## src/rtl/axi4_lite_arb_pkg.sv

```systemverilog
// Shared types for the two-requester AXI4-Lite arbiter: path FSM states,
// requester index and bus field widths.
package axi4_lite_arb_pkg;

  localparam int unsigned PROT_WIDTH = 3;
  localparam int unsigned RESP_WIDTH = 2;

  typedef enum logic [1:0] {
    W_IDLE = 2'd0,
    W_ADDR = 2'd1,
    W_RESP = 2'd2
  } wr_state_e;

  typedef enum logic [1:0] {
    R_IDLE = 2'd0,
    R_ADDR = 2'd1,
    R_DATA = 2'd2
  } rd_state_e;

  typedef logic req_idx_t;

  function automatic logic [1:0] idx_to_onehot(input req_idx_t idx);
    return idx ? 2'b10 : 2'b01;
  endfunction

endpackage

```

## src/rtl/axi4_lite_if.sv

```systemverilog
// AXI4-Lite bus bundle; master drives requests, slave drives responses.
interface axi4_lite_if #(
  parameter int unsigned ADDR_WIDTH = 32,
  parameter int unsigned DATA_WIDTH = 32
);
  localparam int unsigned STRB_WIDTH = DATA_WIDTH / 8;

  logic [ADDR_WIDTH-1:0]                     awaddr;
  logic [axi4_lite_arb_pkg::PROT_WIDTH-1:0]  awprot;
  logic                                      awvalid;
  logic                                      awready;
  logic [DATA_WIDTH-1:0]                     wdata;
  logic [STRB_WIDTH-1:0]                     wstrb;
  logic                                      wvalid;
  logic                                      wready;
  logic [axi4_lite_arb_pkg::RESP_WIDTH-1:0]  bresp;
  logic                                      bvalid;
  logic                                      bready;
  logic [ADDR_WIDTH-1:0]                     araddr;
  logic [axi4_lite_arb_pkg::PROT_WIDTH-1:0]  arprot;
  logic                                      arvalid;
  logic                                      arready;
  logic [DATA_WIDTH-1:0]                     rdata;
  logic [axi4_lite_arb_pkg::RESP_WIDTH-1:0]  rresp;
  logic                                      rvalid;
  logic                                      rready;

  modport master (
    output awaddr, awprot, awvalid, wdata, wstrb, wvalid, bready,
           araddr, arprot, arvalid, rready,
    input  awready, wready, bresp, bvalid, arready, rdata, rresp, rvalid
  );

  modport slave (
    input  awaddr, awprot, awvalid, wdata, wstrb, wvalid, bready,
           araddr, arprot, arvalid, rready,
    output awready, wready, bresp, bvalid, arready, rdata, rresp, rvalid
  );

endinterface

```

## src/rtl/rr_arbiter2.sv

```systemverilog
// Two-way round-robin arbiter: combinational one-hot grant from request and
// priority pointer; pointer moves to the other requester when a transaction ends.
module rr_arbiter2
  import axi4_lite_arb_pkg::*;
(
  input  logic       clk,
  input  logic       rst,
  input  logic [1:0] i_req,
  input  logic       i_done,
  input  req_idx_t   i_done_idx,
  output logic [1:0] o_grant_c,
  output req_idx_t   o_idx_c
);

  req_idx_t r_ptr;

  // A lone requester wins outright; the pointer only breaks ties.
  always_comb begin
    o_idx_c = r_ptr;
    case (i_req)
      2'b01:   o_idx_c = 1'b0;
      2'b10:   o_idx_c = 1'b1;
      default: o_idx_c = r_ptr;
    endcase
    o_grant_c = (|i_req) ? idx_to_onehot(o_idx_c) : 2'b00;
  end

  always_ff @(posedge clk) begin
    if (rst) begin
      r_ptr <= 1'b0;
    end else if (i_done) begin
      r_ptr <= ~i_done_idx;
    end
  end

endmodule

```

## src/rtl/axi4_lite_arbiter.sv

```systemverilog
// Two-requester AXI4-Lite arbiter onto one downstream slave; write and read
// paths are arbitrated independently, one outstanding transaction each.
module axi4_lite_arbiter
  import axi4_lite_arb_pkg::*;
#(
  parameter int unsigned ADDR_WIDTH = 32,
  parameter int unsigned DATA_WIDTH = 32
) (
  input  logic        clk,
  input  logic        rst,
  axi4_lite_if.slave  s0,
  axi4_lite_if.slave  s1,
  axi4_lite_if.master m,
  output logic [1:0]  wr_grant,
  output logic [1:0]  rd_grant
);

  localparam int unsigned STRB_WIDTH = DATA_WIDTH / 8;

  wr_state_e  r_wr_state, w_wr_state_nxt;
  req_idx_t   r_wr_idx, w_wr_idx_nxt, w_wr_arb_idx;
  logic [1:0] r_wr_grant, w_wr_grant_nxt, w_wr_arb_grant, w_wr_req;
  logic       r_aw_done, r_w_done, w_aw_done_nxt, w_w_done_nxt;
  logic       w_aw_fwd, w_w_fwd, w_b_fwd, w_wr_done;
  logic       w_sel_awvalid, w_sel_wvalid, w_sel_bready;

  rd_state_e  r_rd_state, w_rd_state_nxt;
  req_idx_t   r_rd_idx, w_rd_idx_nxt, w_rd_arb_idx;
  logic [1:0] r_rd_grant, w_rd_grant_nxt, w_rd_arb_grant, w_rd_req;
  logic       w_ar_fwd, w_r_fwd, w_rd_done;
  logic       w_sel_arvalid, w_sel_rready;

  assign w_wr_req      = {s1.awvalid, s0.awvalid};
  assign w_rd_req      = {s1.arvalid, s0.arvalid};
  assign w_sel_awvalid = r_wr_idx ? s1.awvalid : s0.awvalid;
  assign w_sel_wvalid  = r_wr_idx ? s1.wvalid  : s0.wvalid;
  assign w_sel_bready  = r_wr_idx ? s1.bready  : s0.bready;
  assign w_sel_arvalid = r_rd_idx ? s1.arvalid : s0.arvalid;
  assign w_sel_rready  = r_rd_idx ? s1.rready  : s0.rready;

  rr_arbiter2 u_wr_arb (
    .clk        (clk),
    .rst        (rst),
    .i_req      (w_wr_req),
    .i_done     (w_wr_done),
    .i_done_idx (r_wr_idx),
    .o_grant_c  (w_wr_arb_grant),
    .o_idx_c    (w_wr_arb_idx)
  );

  rr_arbiter2 u_rd_arb (
    .clk        (clk),
    .rst        (rst),
    .i_req      (w_rd_req),
    .i_done     (w_rd_done),
    .i_done_idx (r_rd_idx),
    .o_grant_c  (w_rd_arb_grant),
    .o_idx_c    (w_rd_arb_idx)
  );

  // Write FSM; forwarding enables stay low during reset so no valid/ready leaks.
  always_comb begin
    w_wr_state_nxt = r_wr_state;
    w_wr_idx_nxt   = r_wr_idx;
    w_wr_grant_nxt = r_wr_grant;
    w_aw_done_nxt  = r_aw_done;
    w_w_done_nxt   = r_w_done;
    w_aw_fwd       = 1'b0;
    w_w_fwd        = 1'b0;
    w_b_fwd        = 1'b0;
    w_wr_done      = 1'b0;
    if (!rst) begin
      case (r_wr_state)
        W_IDLE: begin
          if (|w_wr_req) begin
            w_wr_state_nxt = W_ADDR;
            w_wr_idx_nxt   = w_wr_arb_idx;
            w_wr_grant_nxt = w_wr_arb_grant;
          end
        end
        W_ADDR: begin
          w_aw_fwd      = !r_aw_done;
          w_w_fwd       = !r_w_done;
          w_aw_done_nxt = r_aw_done | (w_aw_fwd & w_sel_awvalid & m.awready);
          w_w_done_nxt  = r_w_done  | (w_w_fwd  & w_sel_wvalid  & m.wready);
          if (w_aw_done_nxt && w_w_done_nxt) begin
            w_wr_state_nxt = W_RESP;
            w_aw_done_nxt  = 1'b0;
            w_w_done_nxt   = 1'b0;
          end
        end
        W_RESP: begin
          w_b_fwd = 1'b1;
          if (m.bvalid && w_sel_bready) begin
            w_wr_state_nxt = W_IDLE;
            w_wr_grant_nxt = 2'b00;
            w_wr_done      = 1'b1;
          end
        end
        default: w_wr_state_nxt = W_IDLE;
      endcase
    end
  end

  always_ff @(posedge clk) begin
    if (rst) begin
      r_wr_state <= W_IDLE;
      r_wr_idx   <= 1'b0;
      r_wr_grant <= 2'b00;
      r_aw_done  <= 1'b0;
      r_w_done   <= 1'b0;
    end else begin
      r_wr_state <= w_wr_state_nxt;
      r_wr_idx   <= w_wr_idx_nxt;
      r_wr_grant <= w_wr_grant_nxt;
      r_aw_done  <= w_aw_done_nxt;
      r_w_done   <= w_w_done_nxt;
    end
  end

  // Read FSM, same shape as the write side with a single address channel.
  always_comb begin
    w_rd_state_nxt = r_rd_state;
    w_rd_idx_nxt   = r_rd_idx;
    w_rd_grant_nxt = r_rd_grant;
    w_ar_fwd       = 1'b0;
    w_r_fwd        = 1'b0;
    w_rd_done      = 1'b0;
    if (!rst) begin
      case (r_rd_state)
        R_IDLE: begin
          if (|w_rd_req) begin
            w_rd_state_nxt = R_ADDR;
            w_rd_idx_nxt   = w_rd_arb_idx;
            w_rd_grant_nxt = w_rd_arb_grant;
          end
        end
        R_ADDR: begin
          w_ar_fwd = 1'b1;
          if (w_sel_arvalid && m.arready) w_rd_state_nxt = R_DATA;
        end
        R_DATA: begin
          w_r_fwd = 1'b1;
          if (m.rvalid && w_sel_rready) begin
            w_rd_state_nxt = R_IDLE;
            w_rd_grant_nxt = 2'b00;
            w_rd_done      = 1'b1;
          end
        end
        default: w_rd_state_nxt = R_IDLE;
      endcase
    end
  end

  always_ff @(posedge clk) begin
    if (rst) begin
      r_rd_state <= R_IDLE;
      r_rd_idx   <= 1'b0;
      r_rd_grant <= 2'b00;
    end else begin
      r_rd_state <= w_rd_state_nxt;
      r_rd_idx   <= w_rd_idx_nxt;
      r_rd_grant <= w_rd_grant_nxt;
    end
  end

  assign wr_grant = r_wr_grant;
  assign rd_grant = r_rd_grant;

  // Downstream requests: payload muxed by owner, valids gated by FSM phase.
  assign m.awaddr  = ADDR_WIDTH'(r_wr_idx ? s1.awaddr : s0.awaddr);
  assign m.awprot  = PROT_WIDTH'(r_wr_idx ? s1.awprot : s0.awprot);
  assign m.awvalid = w_aw_fwd & w_sel_awvalid;
  assign m.wdata   = DATA_WIDTH'(r_wr_idx ? s1.wdata : s0.wdata);
  assign m.wstrb   = STRB_WIDTH'(r_wr_idx ? s1.wstrb : s0.wstrb);
  assign m.wvalid  = w_w_fwd & w_sel_wvalid;
  assign m.bready  = w_b_fwd & w_sel_bready;
  assign m.araddr  = ADDR_WIDTH'(r_rd_idx ? s1.araddr : s0.araddr);
  assign m.arprot  = PROT_WIDTH'(r_rd_idx ? s1.arprot : s0.arprot);
  assign m.arvalid = w_ar_fwd & w_sel_arvalid;
  assign m.rready  = w_r_fwd & w_sel_rready;

  // Upstream responses reach only the owning requester.
  assign s0.awready = w_aw_fwd & m.awready & (r_wr_idx == 1'b0);
  assign s1.awready = w_aw_fwd & m.awready & (r_wr_idx == 1'b1);
  assign s0.wready  = w_w_fwd  & m.wready  & (r_wr_idx == 1'b0);
  assign s1.wready  = w_w_fwd  & m.wready  & (r_wr_idx == 1'b1);
  assign s0.bvalid  = w_b_fwd  & m.bvalid  & (r_wr_idx == 1'b0);
  assign s1.bvalid  = w_b_fwd  & m.bvalid  & (r_wr_idx == 1'b1);
  assign s0.bresp   = m.bresp;
  assign s1.bresp   = m.bresp;
  assign s0.arready = w_ar_fwd & m.arready & (r_rd_idx == 1'b0);
  assign s1.arready = w_ar_fwd & m.arready & (r_rd_idx == 1'b1);
  assign s0.rvalid  = w_r_fwd  & m.rvalid  & (r_rd_idx == 1'b0);
  assign s1.rvalid  = w_r_fwd  & m.rvalid  & (r_rd_idx == 1'b1);
  assign s0.rdata   = m.rdata;
  assign s1.rdata   = m.rdata;
  assign s0.rresp   = m.rresp;
  assign s1.rresp   = m.rresp;

endmodule

```

## src/flat_wrapper.sv

```systemverilog
// flat-port wrapper written by rule: the top's interface ports become plain ports
module axi4_lite_arbiter_flat import axi4_lite_arb_pkg::*;
#(
  parameter int unsigned ADDR_WIDTH = 32,
  parameter int unsigned DATA_WIDTH = 32
)
  (clk, rst, wr_grant, rd_grant, s0_awaddr, s0_awprot, s0_awvalid, s0_wdata, s0_wstrb, s0_wvalid, s0_bready, s0_araddr, s0_arprot, s0_arvalid, s0_rready, s0_awready, s0_wready, s0_bresp, s0_bvalid, s0_arready, s0_rdata, s0_rresp, s0_rvalid, s1_awaddr, s1_awprot, s1_awvalid, s1_wdata, s1_wstrb, s1_wvalid, s1_bready, s1_araddr, s1_arprot, s1_arvalid, s1_rready, s1_awready, s1_wready, s1_bresp, s1_bvalid, s1_arready, s1_rdata, s1_rresp, s1_rvalid, m_awaddr, m_awprot, m_awvalid, m_wdata, m_wstrb, m_wvalid, m_bready, m_araddr, m_arprot, m_arvalid, m_rready, m_awready, m_wready, m_bresp, m_bvalid, m_arready, m_rdata, m_rresp, m_rvalid);
  axi4_lite_if #(.ADDR_WIDTH(ADDR_WIDTH), .DATA_WIDTH(DATA_WIDTH)) s0_i ();
  axi4_lite_if #(.ADDR_WIDTH(ADDR_WIDTH), .DATA_WIDTH(DATA_WIDTH)) s1_i ();
  axi4_lite_if #(.ADDR_WIDTH(ADDR_WIDTH), .DATA_WIDTH(DATA_WIDTH)) m_i ();
  input  logic clk;
  input  logic rst;
  output logic [1:0] wr_grant;
  output logic [1:0] rd_grant;
  input wire logic [$bits(s0_i.awaddr)-1:0] s0_awaddr;
  input wire logic [$bits(s0_i.awprot)-1:0] s0_awprot;
  input wire logic [$bits(s0_i.awvalid)-1:0] s0_awvalid;
  input wire logic [$bits(s0_i.wdata)-1:0] s0_wdata;
  input wire logic [$bits(s0_i.wstrb)-1:0] s0_wstrb;
  input wire logic [$bits(s0_i.wvalid)-1:0] s0_wvalid;
  input wire logic [$bits(s0_i.bready)-1:0] s0_bready;
  input wire logic [$bits(s0_i.araddr)-1:0] s0_araddr;
  input wire logic [$bits(s0_i.arprot)-1:0] s0_arprot;
  input wire logic [$bits(s0_i.arvalid)-1:0] s0_arvalid;
  input wire logic [$bits(s0_i.rready)-1:0] s0_rready;
  output wire logic [$bits(s0_i.awready)-1:0] s0_awready;
  output wire logic [$bits(s0_i.wready)-1:0] s0_wready;
  output wire logic [$bits(s0_i.bresp)-1:0] s0_bresp;
  output wire logic [$bits(s0_i.bvalid)-1:0] s0_bvalid;
  output wire logic [$bits(s0_i.arready)-1:0] s0_arready;
  output wire logic [$bits(s0_i.rdata)-1:0] s0_rdata;
  output wire logic [$bits(s0_i.rresp)-1:0] s0_rresp;
  output wire logic [$bits(s0_i.rvalid)-1:0] s0_rvalid;
  input wire logic [$bits(s1_i.awaddr)-1:0] s1_awaddr;
  input wire logic [$bits(s1_i.awprot)-1:0] s1_awprot;
  input wire logic [$bits(s1_i.awvalid)-1:0] s1_awvalid;
  input wire logic [$bits(s1_i.wdata)-1:0] s1_wdata;
  input wire logic [$bits(s1_i.wstrb)-1:0] s1_wstrb;
  input wire logic [$bits(s1_i.wvalid)-1:0] s1_wvalid;
  input wire logic [$bits(s1_i.bready)-1:0] s1_bready;
  input wire logic [$bits(s1_i.araddr)-1:0] s1_araddr;
  input wire logic [$bits(s1_i.arprot)-1:0] s1_arprot;
  input wire logic [$bits(s1_i.arvalid)-1:0] s1_arvalid;
  input wire logic [$bits(s1_i.rready)-1:0] s1_rready;
  output wire logic [$bits(s1_i.awready)-1:0] s1_awready;
  output wire logic [$bits(s1_i.wready)-1:0] s1_wready;
  output wire logic [$bits(s1_i.bresp)-1:0] s1_bresp;
  output wire logic [$bits(s1_i.bvalid)-1:0] s1_bvalid;
  output wire logic [$bits(s1_i.arready)-1:0] s1_arready;
  output wire logic [$bits(s1_i.rdata)-1:0] s1_rdata;
  output wire logic [$bits(s1_i.rresp)-1:0] s1_rresp;
  output wire logic [$bits(s1_i.rvalid)-1:0] s1_rvalid;
  output wire logic [$bits(m_i.awaddr)-1:0] m_awaddr;
  output wire logic [$bits(m_i.awprot)-1:0] m_awprot;
  output wire logic [$bits(m_i.awvalid)-1:0] m_awvalid;
  output wire logic [$bits(m_i.wdata)-1:0] m_wdata;
  output wire logic [$bits(m_i.wstrb)-1:0] m_wstrb;
  output wire logic [$bits(m_i.wvalid)-1:0] m_wvalid;
  output wire logic [$bits(m_i.bready)-1:0] m_bready;
  output wire logic [$bits(m_i.araddr)-1:0] m_araddr;
  output wire logic [$bits(m_i.arprot)-1:0] m_arprot;
  output wire logic [$bits(m_i.arvalid)-1:0] m_arvalid;
  output wire logic [$bits(m_i.rready)-1:0] m_rready;
  input wire logic [$bits(m_i.awready)-1:0] m_awready;
  input wire logic [$bits(m_i.wready)-1:0] m_wready;
  input wire logic [$bits(m_i.bresp)-1:0] m_bresp;
  input wire logic [$bits(m_i.bvalid)-1:0] m_bvalid;
  input wire logic [$bits(m_i.arready)-1:0] m_arready;
  input wire logic [$bits(m_i.rdata)-1:0] m_rdata;
  input wire logic [$bits(m_i.rresp)-1:0] m_rresp;
  input wire logic [$bits(m_i.rvalid)-1:0] m_rvalid;
  assign s0_i.awaddr = s0_awaddr;
  assign s0_i.awprot = s0_awprot;
  assign s0_i.awvalid = s0_awvalid;
  assign s0_i.wdata = s0_wdata;
  assign s0_i.wstrb = s0_wstrb;
  assign s0_i.wvalid = s0_wvalid;
  assign s0_i.bready = s0_bready;
  assign s0_i.araddr = s0_araddr;
  assign s0_i.arprot = s0_arprot;
  assign s0_i.arvalid = s0_arvalid;
  assign s0_i.rready = s0_rready;
  assign s0_awready = s0_i.awready;
  assign s0_wready = s0_i.wready;
  assign s0_bresp = s0_i.bresp;
  assign s0_bvalid = s0_i.bvalid;
  assign s0_arready = s0_i.arready;
  assign s0_rdata = s0_i.rdata;
  assign s0_rresp = s0_i.rresp;
  assign s0_rvalid = s0_i.rvalid;
  assign s1_i.awaddr = s1_awaddr;
  assign s1_i.awprot = s1_awprot;
  assign s1_i.awvalid = s1_awvalid;
  assign s1_i.wdata = s1_wdata;
  assign s1_i.wstrb = s1_wstrb;
  assign s1_i.wvalid = s1_wvalid;
  assign s1_i.bready = s1_bready;
  assign s1_i.araddr = s1_araddr;
  assign s1_i.arprot = s1_arprot;
  assign s1_i.arvalid = s1_arvalid;
  assign s1_i.rready = s1_rready;
  assign s1_awready = s1_i.awready;
  assign s1_wready = s1_i.wready;
  assign s1_bresp = s1_i.bresp;
  assign s1_bvalid = s1_i.bvalid;
  assign s1_arready = s1_i.arready;
  assign s1_rdata = s1_i.rdata;
  assign s1_rresp = s1_i.rresp;
  assign s1_rvalid = s1_i.rvalid;
  assign m_awaddr = m_i.awaddr;
  assign m_awprot = m_i.awprot;
  assign m_awvalid = m_i.awvalid;
  assign m_wdata = m_i.wdata;
  assign m_wstrb = m_i.wstrb;
  assign m_wvalid = m_i.wvalid;
  assign m_bready = m_i.bready;
  assign m_araddr = m_i.araddr;
  assign m_arprot = m_i.arprot;
  assign m_arvalid = m_i.arvalid;
  assign m_rready = m_i.rready;
  assign m_i.awready = m_awready;
  assign m_i.wready = m_wready;
  assign m_i.bresp = m_bresp;
  assign m_i.bvalid = m_bvalid;
  assign m_i.arready = m_arready;
  assign m_i.rdata = m_rdata;
  assign m_i.rresp = m_rresp;
  assign m_i.rvalid = m_rvalid;
  axi4_lite_arbiter #(.ADDR_WIDTH(ADDR_WIDTH), .DATA_WIDTH(DATA_WIDTH)) u_core (.clk(clk), .rst(rst), .s0(s0_i), .s1(s1_i), .m(m_i), .wr_grant(wr_grant), .rd_grant(rd_grant));
endmodule
```

## config.mk

```make
export PLATFORM = asap7
export DESIGN_NAME = axi4_lite_arbiter_flat
export DESIGN_NICKNAME = d
export VERILOG_FILES = /design/src/rtl/axi4_lite_arb_pkg.sv /design/src/rtl/axi4_lite_if.sv /design/src/rtl/rr_arbiter2.sv /design/src/rtl/axi4_lite_arbiter.sv /design/src/flat_wrapper.sv
export SDC_FILE = /design/constraint.sdc
export NUM_CORES = 1
export LEC_CHECK = 0
export BUFFER_PORTS_ARGS = -buffer_cell BUFx2_ASAP7_75t_R
export CAP_MARGIN = 20
export CORE_AREA = 1.2 1.2 14.8 15
export CORNER = BC
export CTS_CLUSTER_DIAMETER = 8
export DETAILED_ROUTE_END_ITERATION = 7
export DIE_AREA = 0 0 16 16.2
export SETUP_SLACK_MARGIN = 10.0
export SLEW_MARGIN = 20
export SYNTH_ARGS = -nofsm -noshare
export SYNTH_HDL_FRONTEND = slang
export SYNTH_SLANG_ARGS = --single-unit
```

## constraint.sdc

```tcl
# times in ps, capacitances in fF
create_clock -name clk -period 320 [get_ports clk]
set_input_delay 64 -clock clk [delete_from_list [all_inputs] [get_ports clk]]
set_output_delay 64 -clock clk [all_outputs]
set_load 3 [all_outputs]
```

## asap7_excerpts/config.mk

```make
# From asap7/config.mk (excerpt)
# A value set with ?= is a default, which the design's own settings replace.
export DONT_USE_CELLS          = *x1p*_ASAP7* *xp*_ASAP7*
export DONT_USE_CELLS          += SDF* ICG*
export MIN_ROUTING_LAYER       ?= M2
export MIN_CLK_ROUTING_LAYER   ?= M4
export MAX_ROUTING_LAYER       ?= M7
```

## asap7_excerpts/tech.lef

```lef
# From asap7/lef/asap7_tech_1x_201209.lef (excerpt)
LAYER M1
  TYPE ROUTING ;
  DIRECTION VERTICAL ;
  PITCH 0.036 ;
  WIDTH 0.018 ;
END M1
LAYER M2
  TYPE ROUTING ;
  DIRECTION HORIZONTAL ;
  WIDTH 0.018 ;
  PITCH 0.045 0.036 ;
END M2
LAYER M3
  TYPE ROUTING ;
  DIRECTION VERTICAL ;
  PITCH 0.036 ;
  WIDTH 0.018 ;
END M3
LAYER M4
  TYPE ROUTING ;
  DIRECTION HORIZONTAL ;
  PITCH 0.048 ;
  WIDTH 0.024 ;
END M4
LAYER M5
  TYPE ROUTING ;
  DIRECTION VERTICAL ;
  PITCH 0.048 ;
  WIDTH 0.024 ;
END M5
LAYER M6
  TYPE ROUTING ;
  DIRECTION HORIZONTAL ;
  PITCH 0.064 ;
  WIDTH 0.032 ;
END M6
LAYER M7
  TYPE ROUTING ;
  DIRECTION VERTICAL ;
  PITCH 0.064 ;
  WIDTH 0.032 ;
  TYPE ROUTING ;
  DIRECTION VERTICAL ;
END M7
# From asap7/lef/asap7sc7p5t_28_R_1x_220121a.lef (excerpt)
SITE asap7sc7p5t
  CLASS CORE ;
  SIZE 0.054 BY 0.270 ;
END asap7sc7p5t
```

## asap7_excerpts/setRC.tcl

```tcl
# From asap7/setRC.tcl (excerpt)
# Resistance in kohm and capacitance in fF, per um of wire. Final timing uses extracted values instead.
set_layer_rc -layer M2 -resistance 4.62311E-02 -capacitance 1.84542E-01
set_layer_rc -layer M3 -resistance 3.63251E-02 -capacitance 1.53955E-01
set_layer_rc -layer M4 -resistance 2.03083E-02 -capacitance 1.89434E-01
set_layer_rc -layer M5 -resistance 1.93005E-02 -capacitance 1.71593E-01
set_layer_rc -layer M6 -resistance 1.18619E-02 -capacitance 1.76146E-01
set_layer_rc -layer M7 -resistance 1.25311E-02 -capacitance 1.47030E-01
set_wire_rc -signal -resistance 3.23151E-02 -capacitance 1.73323E-01
set_wire_rc -clock -resistance 5.13971E-02 -capacitance 1.44549E-01
```

## asap7_excerpts/cells.lib

```liberty
/* An excerpt, not the whole library; the values are those that the flow read. Cells: for some kinds
   of gate, the type with the most instances after synthesis. It also covers part of the worst setup
   path after layout. Delay tables are given for some arcs of that path, cut to the rows and columns
   near its slews and loads. Units and nominal conditions, the same in each file, are given once.
   Everything else is left out. */
/* asap7/lib/NLDM/asap7sc7p5t_AO_RVT_FF_nldm_211120.lib.gz */
library (asap7sc7p5t_AO_RVT_FF_nldm_211120) {
  delay_model : table_lookup;
  capacitive_load_unit (1,ff);
  leakage_power_unit : "1pW";
  time_unit : "1ps";
  voltage_unit : "1V";
  nom_temperature : 0;
  nom_voltage : 0.77;
  operating_conditions (PVT_0P77V_0C) {
    process : 1;
    temperature : 0;
    voltage : 0.77;
  }
  cell (AO21x1_ASAP7_75t_R) {
    area : 0.08748;
    leakage_power () {
      value : 82.0151;
    }
    pin (Y) {
      direction : output;
      function : "(A1 * A2) + (B)";
      max_capacitance : 46.08;
    }
    pin (A1) {
      direction : input;
      capacitance : 0.620008;
    }
    pin (A2) {
      direction : input;
      capacitance : 0.634173;
    }
    pin (B) {
      direction : input;
      capacitance : 0.634463;
    }
  }
}
/* asap7/lib/NLDM/asap7sc7p5t_INVBUF_RVT_FF_nldm_220122.lib.gz */
library (asap7sc7p5t_INVBUF_RVT_FF_nldm_211120) {
  lu_table_template (delay_template_7x7_x1) {
    variable_1 : input_net_transition;
    variable_2 : total_output_net_capacitance;
  }
  cell (BUFx2_ASAP7_75t_R) {
    area : 0.0729;
    leakage_power () {
      value : 86.9786;
    }
    pin (Y) {
      direction : output;
      function : "A";
      max_capacitance : 92.16;
      timing () {
        related_pin : "A";
        timing_sense : positive_unate;
        timing_type : combinational;
        cell_fall (delay_template_7x7_x1) {
          index_1 ("5, 10, 20");
          index_2 ("2.88, 5.76");
          values ( \
            "15.6055, 19.421", \
            "17.2451, 21.0313", \
            "20.3794, 24.1683" \
          );
        }
      }
    }
    pin (A) {
      direction : input;
      capacitance : 0.577042;
    }
  }
  cell (BUFx6f_ASAP7_75t_R) {
    area : 0.1458;
    pin (Y) {
      direction : output;
      function : "A";
      max_capacitance : 184.32;
      timing () {
        related_pin : "A";
        timing_sense : positive_unate;
        timing_type : combinational;
        cell_fall (delay_template_7x7_x1) {
          index_1 ("40, 80");
          index_2 ("11.52, 23.04, 46.08");
          values ( \
            "25.426, 30.38, 39.6808", \
            "31.9833, 37.1106, 46.4456" \
          );
        }
      }
    }
    pin (A) {
      direction : input;
      capacitance : 1.33316;
    }
  }
  cell (INVx1_ASAP7_75t_R) {
    area : 0.04374;
    leakage_power () {
      value : 32.6162;
    }
    pin (Y) {
      direction : output;
      function : "!A";
      max_capacitance : 46.08;
    }
    pin (A) {
      direction : input;
      capacitance : 0.683716;
    }
  }
  cell (INVx2_ASAP7_75t_R) {
    area : 0.05832;
    pin (Y) {
      direction : output;
      function : "!A";
      max_capacitance : 92.16;
      timing () {
        related_pin : "A";
        timing_sense : negative_unate;
        timing_type : combinational;
        cell_fall (delay_template_7x7_x1) {
          index_1 ("20, 40");
          index_2 ("11.52, 23.04");
          values ( \
            "21.0103, 34.3626", \
            "26.9845, 40.8532" \
          );
        }
      }
    }
    pin (A) {
      direction : input;
      capacitance : 1.32045;
    }
  }
}
/* asap7/lib/NLDM/asap7sc7p5t_SIMPLE_RVT_FF_nldm_211120.lib.gz */
library (asap7sc7p5t_SIMPLE_RVT_FF_nldm_250407) {
  lu_table_template (delay_template_7x7) {
    variable_1 : input_net_transition;
    variable_2 : total_output_net_capacitance;
  }
  cell (AND2x2_ASAP7_75t_R) {
    area : 0.08748;
    cell_leakage_power : 91.3895;
    leakage_power () {
      value : 91.3895;
    }
    pin (Y) {
      direction : output;
      function : "(A * B)";
      max_capacitance : 92.16;
      timing () {
        related_pin : "A";
        timing_sense : positive_unate;
        timing_type : combinational;
        cell_fall (delay_template_7x7) {
          index_1 ("80, 160");
          index_2 ("1.44, 2.88");
          values ( \
            "32.54, 35.0937", \
            "43.3031, 46.1448" \
          );
        }
      }
    }
    pin (A) {
      direction : input;
      capacitance : 0.565527;
    }
    pin (B) {
      direction : input;
      capacitance : 0.577011;
    }
  }
}
/* asap7/lib/NLDM/asap7sc7p5t_SEQ_RVT_FF_nldm_220123.lib */
library (asap7sc7p5t_SEQ_RVT_FF_nldm_220123) {
  lu_table_template (delay_template_7x7) {
    variable_1 : input_net_transition;
    variable_2 : total_output_net_capacitance;
  }
  cell (DFFHQNx1_ASAP7_75t_R) {
    area : 0.2916;
    pin (QN) {
      direction : output;
      function : "IQN";
      max_capacitance : 46.08;
      timing () {
        related_pin : "CLK";
        timing_sense : non_unate;
        timing_type : rising_edge;
        cell_rise (delay_template_7x7) {
          index_1 ("10, 20, 40");
          index_2 ("0.72, 1.44, 2.88, 5.76");
          values ( \
            "35.3278, 38.6193, 44.0722, 53.2093", \
            "37.8917, 41.225, 46.6707, 55.7888", \
            "41.5975, 44.9369, 50.3807, 59.4977" \
          );
        }
      }
    }
    pin (CLK) {
      direction : input;
      capacitance : 0.52201;
    }
    pin (D) {
      direction : input;
      capacitance : 0.62135;
    }
    ff (IQN,IQNN) {
      clocked_on : "CLK";
      next_state : "!D";
    }
  }
}
```

# Word level (Yosys, flattened, before mapping)
# Index checks and enable logic that the tools add are counted.
# word_totals
ff_bits	14
elab_cells	115
inputBits	265
out_inout_bits	197
# op_classes
eq_ne	14
reduce_logical	18
bitwise_logic	28
n_mux	45
# op_table
cell	n
$mux W32	3
$and A1 B1 Y1	24
$mux W1	23
$mux W2	10
$ne A2 B1 Y1 const B	6
$pmux W2 S3	2
$reduce_and A3 Y1	4
$eq A2 B1 Y1 const B	4
$eq A2 B2 Y1 const B	4
$pmux W2 S2	2
$mux W3	2
$logic_and A1 B1 Y1	4
$logic_not A2 Y1	2
$mux W4	1
$pmux W1 S2	2
$reduce_and A2 Y1	2
$reduce_bool A2 Y1	2
$reduce_or A2 Y1	2
$logic_not A1 Y1	2
$not A1 Y1	2
$or A1 B1 Y1	2

# Logic depth before layout (Yosys ltp)
# depth
ltp_word	7
mapped_depth	6
mapped_depth_nobuf	5

# Cells and area by module
# Synthesis repeated with hierarchy kept, for this count alone.
# hier_totals
cells_unflattened	431
area_unflattened_um2	39.293
# modules_own_cells
mod	seq_area_each_um2	area_each_um2	cells_per_inst	n_inst
axi4_lite_arbiter	3.499	37.310	413	1
rr_arbiter2	0.292	0.991	9	2

# Worst setup path before layout
# No wires, ideal clock.
# synth_path
path_kind	input port to output port
start	input port rst
end	output port s0_awready
path_buffers	1
required_ps	256.0
path_slack_ps	111.3
arrival_ps	144.7
path_stages	4
cell_sequence	INVx2 > BUFx4f > AND3x1 > AND4x1
# synth_via
elab_chain_cells	3
# synth_rtl
element	line	source
from (decl)	flat_wrapper.sv:12	input logic rst;
$mux W1	axi4_lite_arbiter.sv:72	if (!rst) begin
$and A1 B1 Y1 (2 in series)	axi4_lite_arbiter.sv:184	assign s0.awready = w_aw_fwd & m.awready & (r_wr_idx == 1'b0);
to (decl)	flat_wrapper.sv:26	output wire logic [$bits(s0_i.awready)-1:0] s0_awready;
# Every way passes these cells.

# Worst setup path after layout
# layout_path
start	register u_core.r_wr_idx
end	output port s1_bvalid
# layout_via
elab_chain_cells	1
# layout_rtl
element	line	source
from (decl)	axi4_lite_arbiter.sv:21	req_idx_t r_wr_idx, w_wr_idx_nxt, w_wr_arb_idx;
from (signal assigned)	axi4_lite_arbiter.sv:114	r_wr_idx <= w_wr_idx_nxt;
$and A1 B1 Y1	axi4_lite_arbiter.sv:189	assign s1.bvalid = w_b_fwd & m.bvalid & (r_wr_idx == 1'b1);
to (decl)	flat_wrapper.sv:48	output wire logic [$bits(s1_i.bvalid)-1:0] s1_bvalid;
# Every way passes these cells.

# Use of the excerpt's cells after synthesis
# synth_cell_usage
cell_type	n	total_area_um2
AND2x2	117	10.235
AO21x1	116	10.148
BUFx2	98	7.144
INVx1	18	0.787
DFFHQNx1	14	4.082
INVx2	2	0.117
BUFx6f	1	0.146
other types (20)	63	6.765
total	429	39.424

# Cell delays on the worst setup path of the routed design
# Loads are pin plus wire capacitance. Wire resistance can move a delay away from a plain table lookup.
# layout_launch
path_kind	flip-flop to output port
launch_clock_arrival_ps	36.9
# layout_arcs
cell_type	arc	edges	input_wire_delay_ps	input_transition_ps	fanout	load_cap_fF	arc_delay_ps	out_arrival_ps
DFFHQNx1	CLK -> QN	rise -> rise	0.0	13.8	2	2.70	44.3	81.2
INVx2	A -> Y	rise -> fall	0.2	25.1	21	17.29	27.0	108.3
BUFx6f	A -> Y	fall -> fall	1.2	51.0	57	41.81	29.8	139.3
AND2x2	A -> Y	fall -> fall	23.8	83.3	1	0.77	31.8	194.9
BUFx2	A -> Y	fall -> fall	0.1	8.3	1	3.33	17.1	212.0
# layout_path_end
arrival_ps	212.4
required_ps	256.0
path_slack_ps	43.6

==> reports/results.ini <==
[run_status]
status=complete, no violations

[critical_path]
critPathRequiredTime_ps=256
worst-path-max-fanout=57
end_kind=output pin
rrSetupSlack_ps=131
start_kind=register
r2r_cells=6
r2r-end=u_core.r_wr_state[0]$_SDFFE_PP0P_
r2r_start=u_core.r_wr_idx$_SDFFE_PP0P_
crit_arrival_ps=212
critPathKind=register to output pin

[cts]
insertion_delay_ps=37
cts_tree=done
cts_buffer_depth=2
hold_buffers=0
path_clk_slew_ps=14
cts_buffers=3
clkSinkCount=14
post_cts_resized=0
clockRootBuffer=BUFx4
cts_setup_buffers=0
h-tree-depth=1

[routing]
first_iter_violations=83
vias=4812
drc_errors=0
vias_per_cell=6.08
wire_per_inst_um=2.35
ant_nets=0
firstDrtPassIters=4
wl_um=1860

[layout]
postLayoutCoreUtil=0.337
nNetsFinal=957
n_antenna_cell=0
final_common_cell=BUFx2
final_cell_count_no_fill=791
syn2layout_area_growth_pct=56.4
drive_gt1_frac=0.721
layout_common_cells=353 x BUFx2, 117 x AND2x2, 116 x AO21x1

[timing]
rsz0062_at_grt=no
finalCriticalPeriod_ps=276
skew_ps=1.32
clock.fmax_ghz=3.62
slew_headroom=0.673
fin_crit_sh=0.864
worst_pin_slew_ps=105
finalSetupViolCount=0
drv_slew=0
setup_tns_ps=0
final-hold-violation-count=0

[floorplan]
die_h_um=16.2
start_util=0.215
core_um2=183
die_area_um2=259
pin_count=462
die_w_um=16
rows=50

[run]
drv_cap=0

[synth]
seq_area_frac_synth=0.104
yosysWarningCount=1
synth_area_per_cell_um2=0.0919
yosysTopAreaCell=AND2x2
yosysTopAreaCellShare=0.260
synth_area_um2=39.4
synth_cells=429
synth_cell_types=27
synth_nets=694
ys_seq_elements=14
synthTopCellsByArea=AND2x2 26%, AO21x1 26%, BUFx2 18%

[power]
finalPower_mw=0.534
powerDensity_nw_per_um2=8650
p_leak_nw=40.1
max-vdd-ir-drop_v=0.00230

[placement]
dp_cells=787
hpwlAfterDp_um=1650
portBuffers=353
place.gp.congestion=0.592

[min_path]
hold_path.class=register to register
hp-start=u_core.wr_grant[0]$_SDFFE_PP0P_
hold_depth=1
min_to=u_core.wr_grant[0]$_SDFFE_PP0P_

[global_route]
grt_pass1_vias=4598
grtUsageTotal=0.0815
grt_max_degree=80
overflow=0
grt_first_pass_wirelength_um=2670

## registers in the layout (all words and copies together) (netlist names)
register / cells
u_core.wr_grant: 2
u_core.r_wr_idx: 1
u_core.u_rd_arb.r_ptr: 1
u_core.u_wr_arb.r_ptr: 1
u_core.rd_grant: 2
u_core.r_wr_state: 2
u_core.r_rd_idx: 1
u_core.r_rd_state: 2
u_core.r_aw_done: 1
u_core.r_w_done: 1
## worst max-delay path: stages, from the launching register on
cell and delay [ps]:
DFFHQNx1 44, INVx2 27, BUFx6f 30, AND2x2 32
BUFx2 17
## per-layer routing
metal	wire, µm	track usage	share of wire	vias to the layer above
M7	0	0	0	-
M6	21	0.0102	0.011	0
M5	228	0.0536	0.12	52
M4	408	0.0738	0.22	175
M3	579	0.116	0.31	460
M2	620	0.162	0.33	2241
M1	-	-	-	1884
## cell usage after synthesis
library cell,n
AND2x2,117
AO21x1,116
BUFx2,98
INVx1,18
DFFHQNx1,14
OA21x2,10
AND3x1,9
AND4x1,7
AOI21x1,5
OR4x1,5
OAI21x1,4
NAND2x1,3
NOR2x1,3
OR3x1,3
AND5x1,2
AOI211x1,2
INVx2,2
OA211x2,2
AND3x2,1
AO31x2,1
AO32x1,1
BUFx4f,1
BUFx6f,1
INVx3,1
NOR2x2,1
OA22x2,1
OAI22x1,1
## area by class of cell
class | count | area, µm²
multi-input combinational | 294 | 27.0
clock buffer | 4 | 0.423
tap | 100 | 2.92
fill | 937 | 121
sequential | 14 | 4.08
timing repair buffer | 358 | 26.3
inverter | 21 | 0.977
## worst max path at each step
stage / startpoint / endpoint / slack [ps]
after detailed placement: rst / s0_wready / 82
after global routing: u_core.r_wr_idx$_SDFFE_PP0P_ / s1_bvalid / 33
after CTS: u_core.r_wr_idx$_SDFFE_PP0P_ / m_bready / 55
final: u_core.r_wr_idx$_SDFFE_PP0P_ / s1_bvalid / 44
after global placement: rst / s0_wready / 82
after floorplan: rst / s0_awready / 111
## where the power goes
group          switching, mW  total, mW  internal, mW
sequential           0.00652     0.0802        0.0737
clock                 0.0227     0.0527        0.0299
combinational          0.186      0.401         0.214
total                  0.215      0.534         0.318
## stage by stage
stage          hold WS, ps  setup WS (ps)  area [µm²]
2_1_floorplan         34.0            111        39.4
3_3_place_gp          35.6           82.4        61.2
3_5_place_dp          35.8           81.7        61.2
4_1_cts               36.2           55.2        61.6
5_1_grt               36.9           32.8        61.6
6_report              36.0           43.6        61.6
## logic make-up (layout without fill, tap and decap cells)
logic type | after synthesis | count (layout) | share of synthesized area
buffers and inverters | 121 | 383 | 0.213
AND/OR/NAND/NOR | 151 | 151 | 0.343
flip-flops | 14 | 14 | 0.104
AO/OA/AOI/OAI | 143 | 143 | 0.341
(Power assumes the default switching activity.)
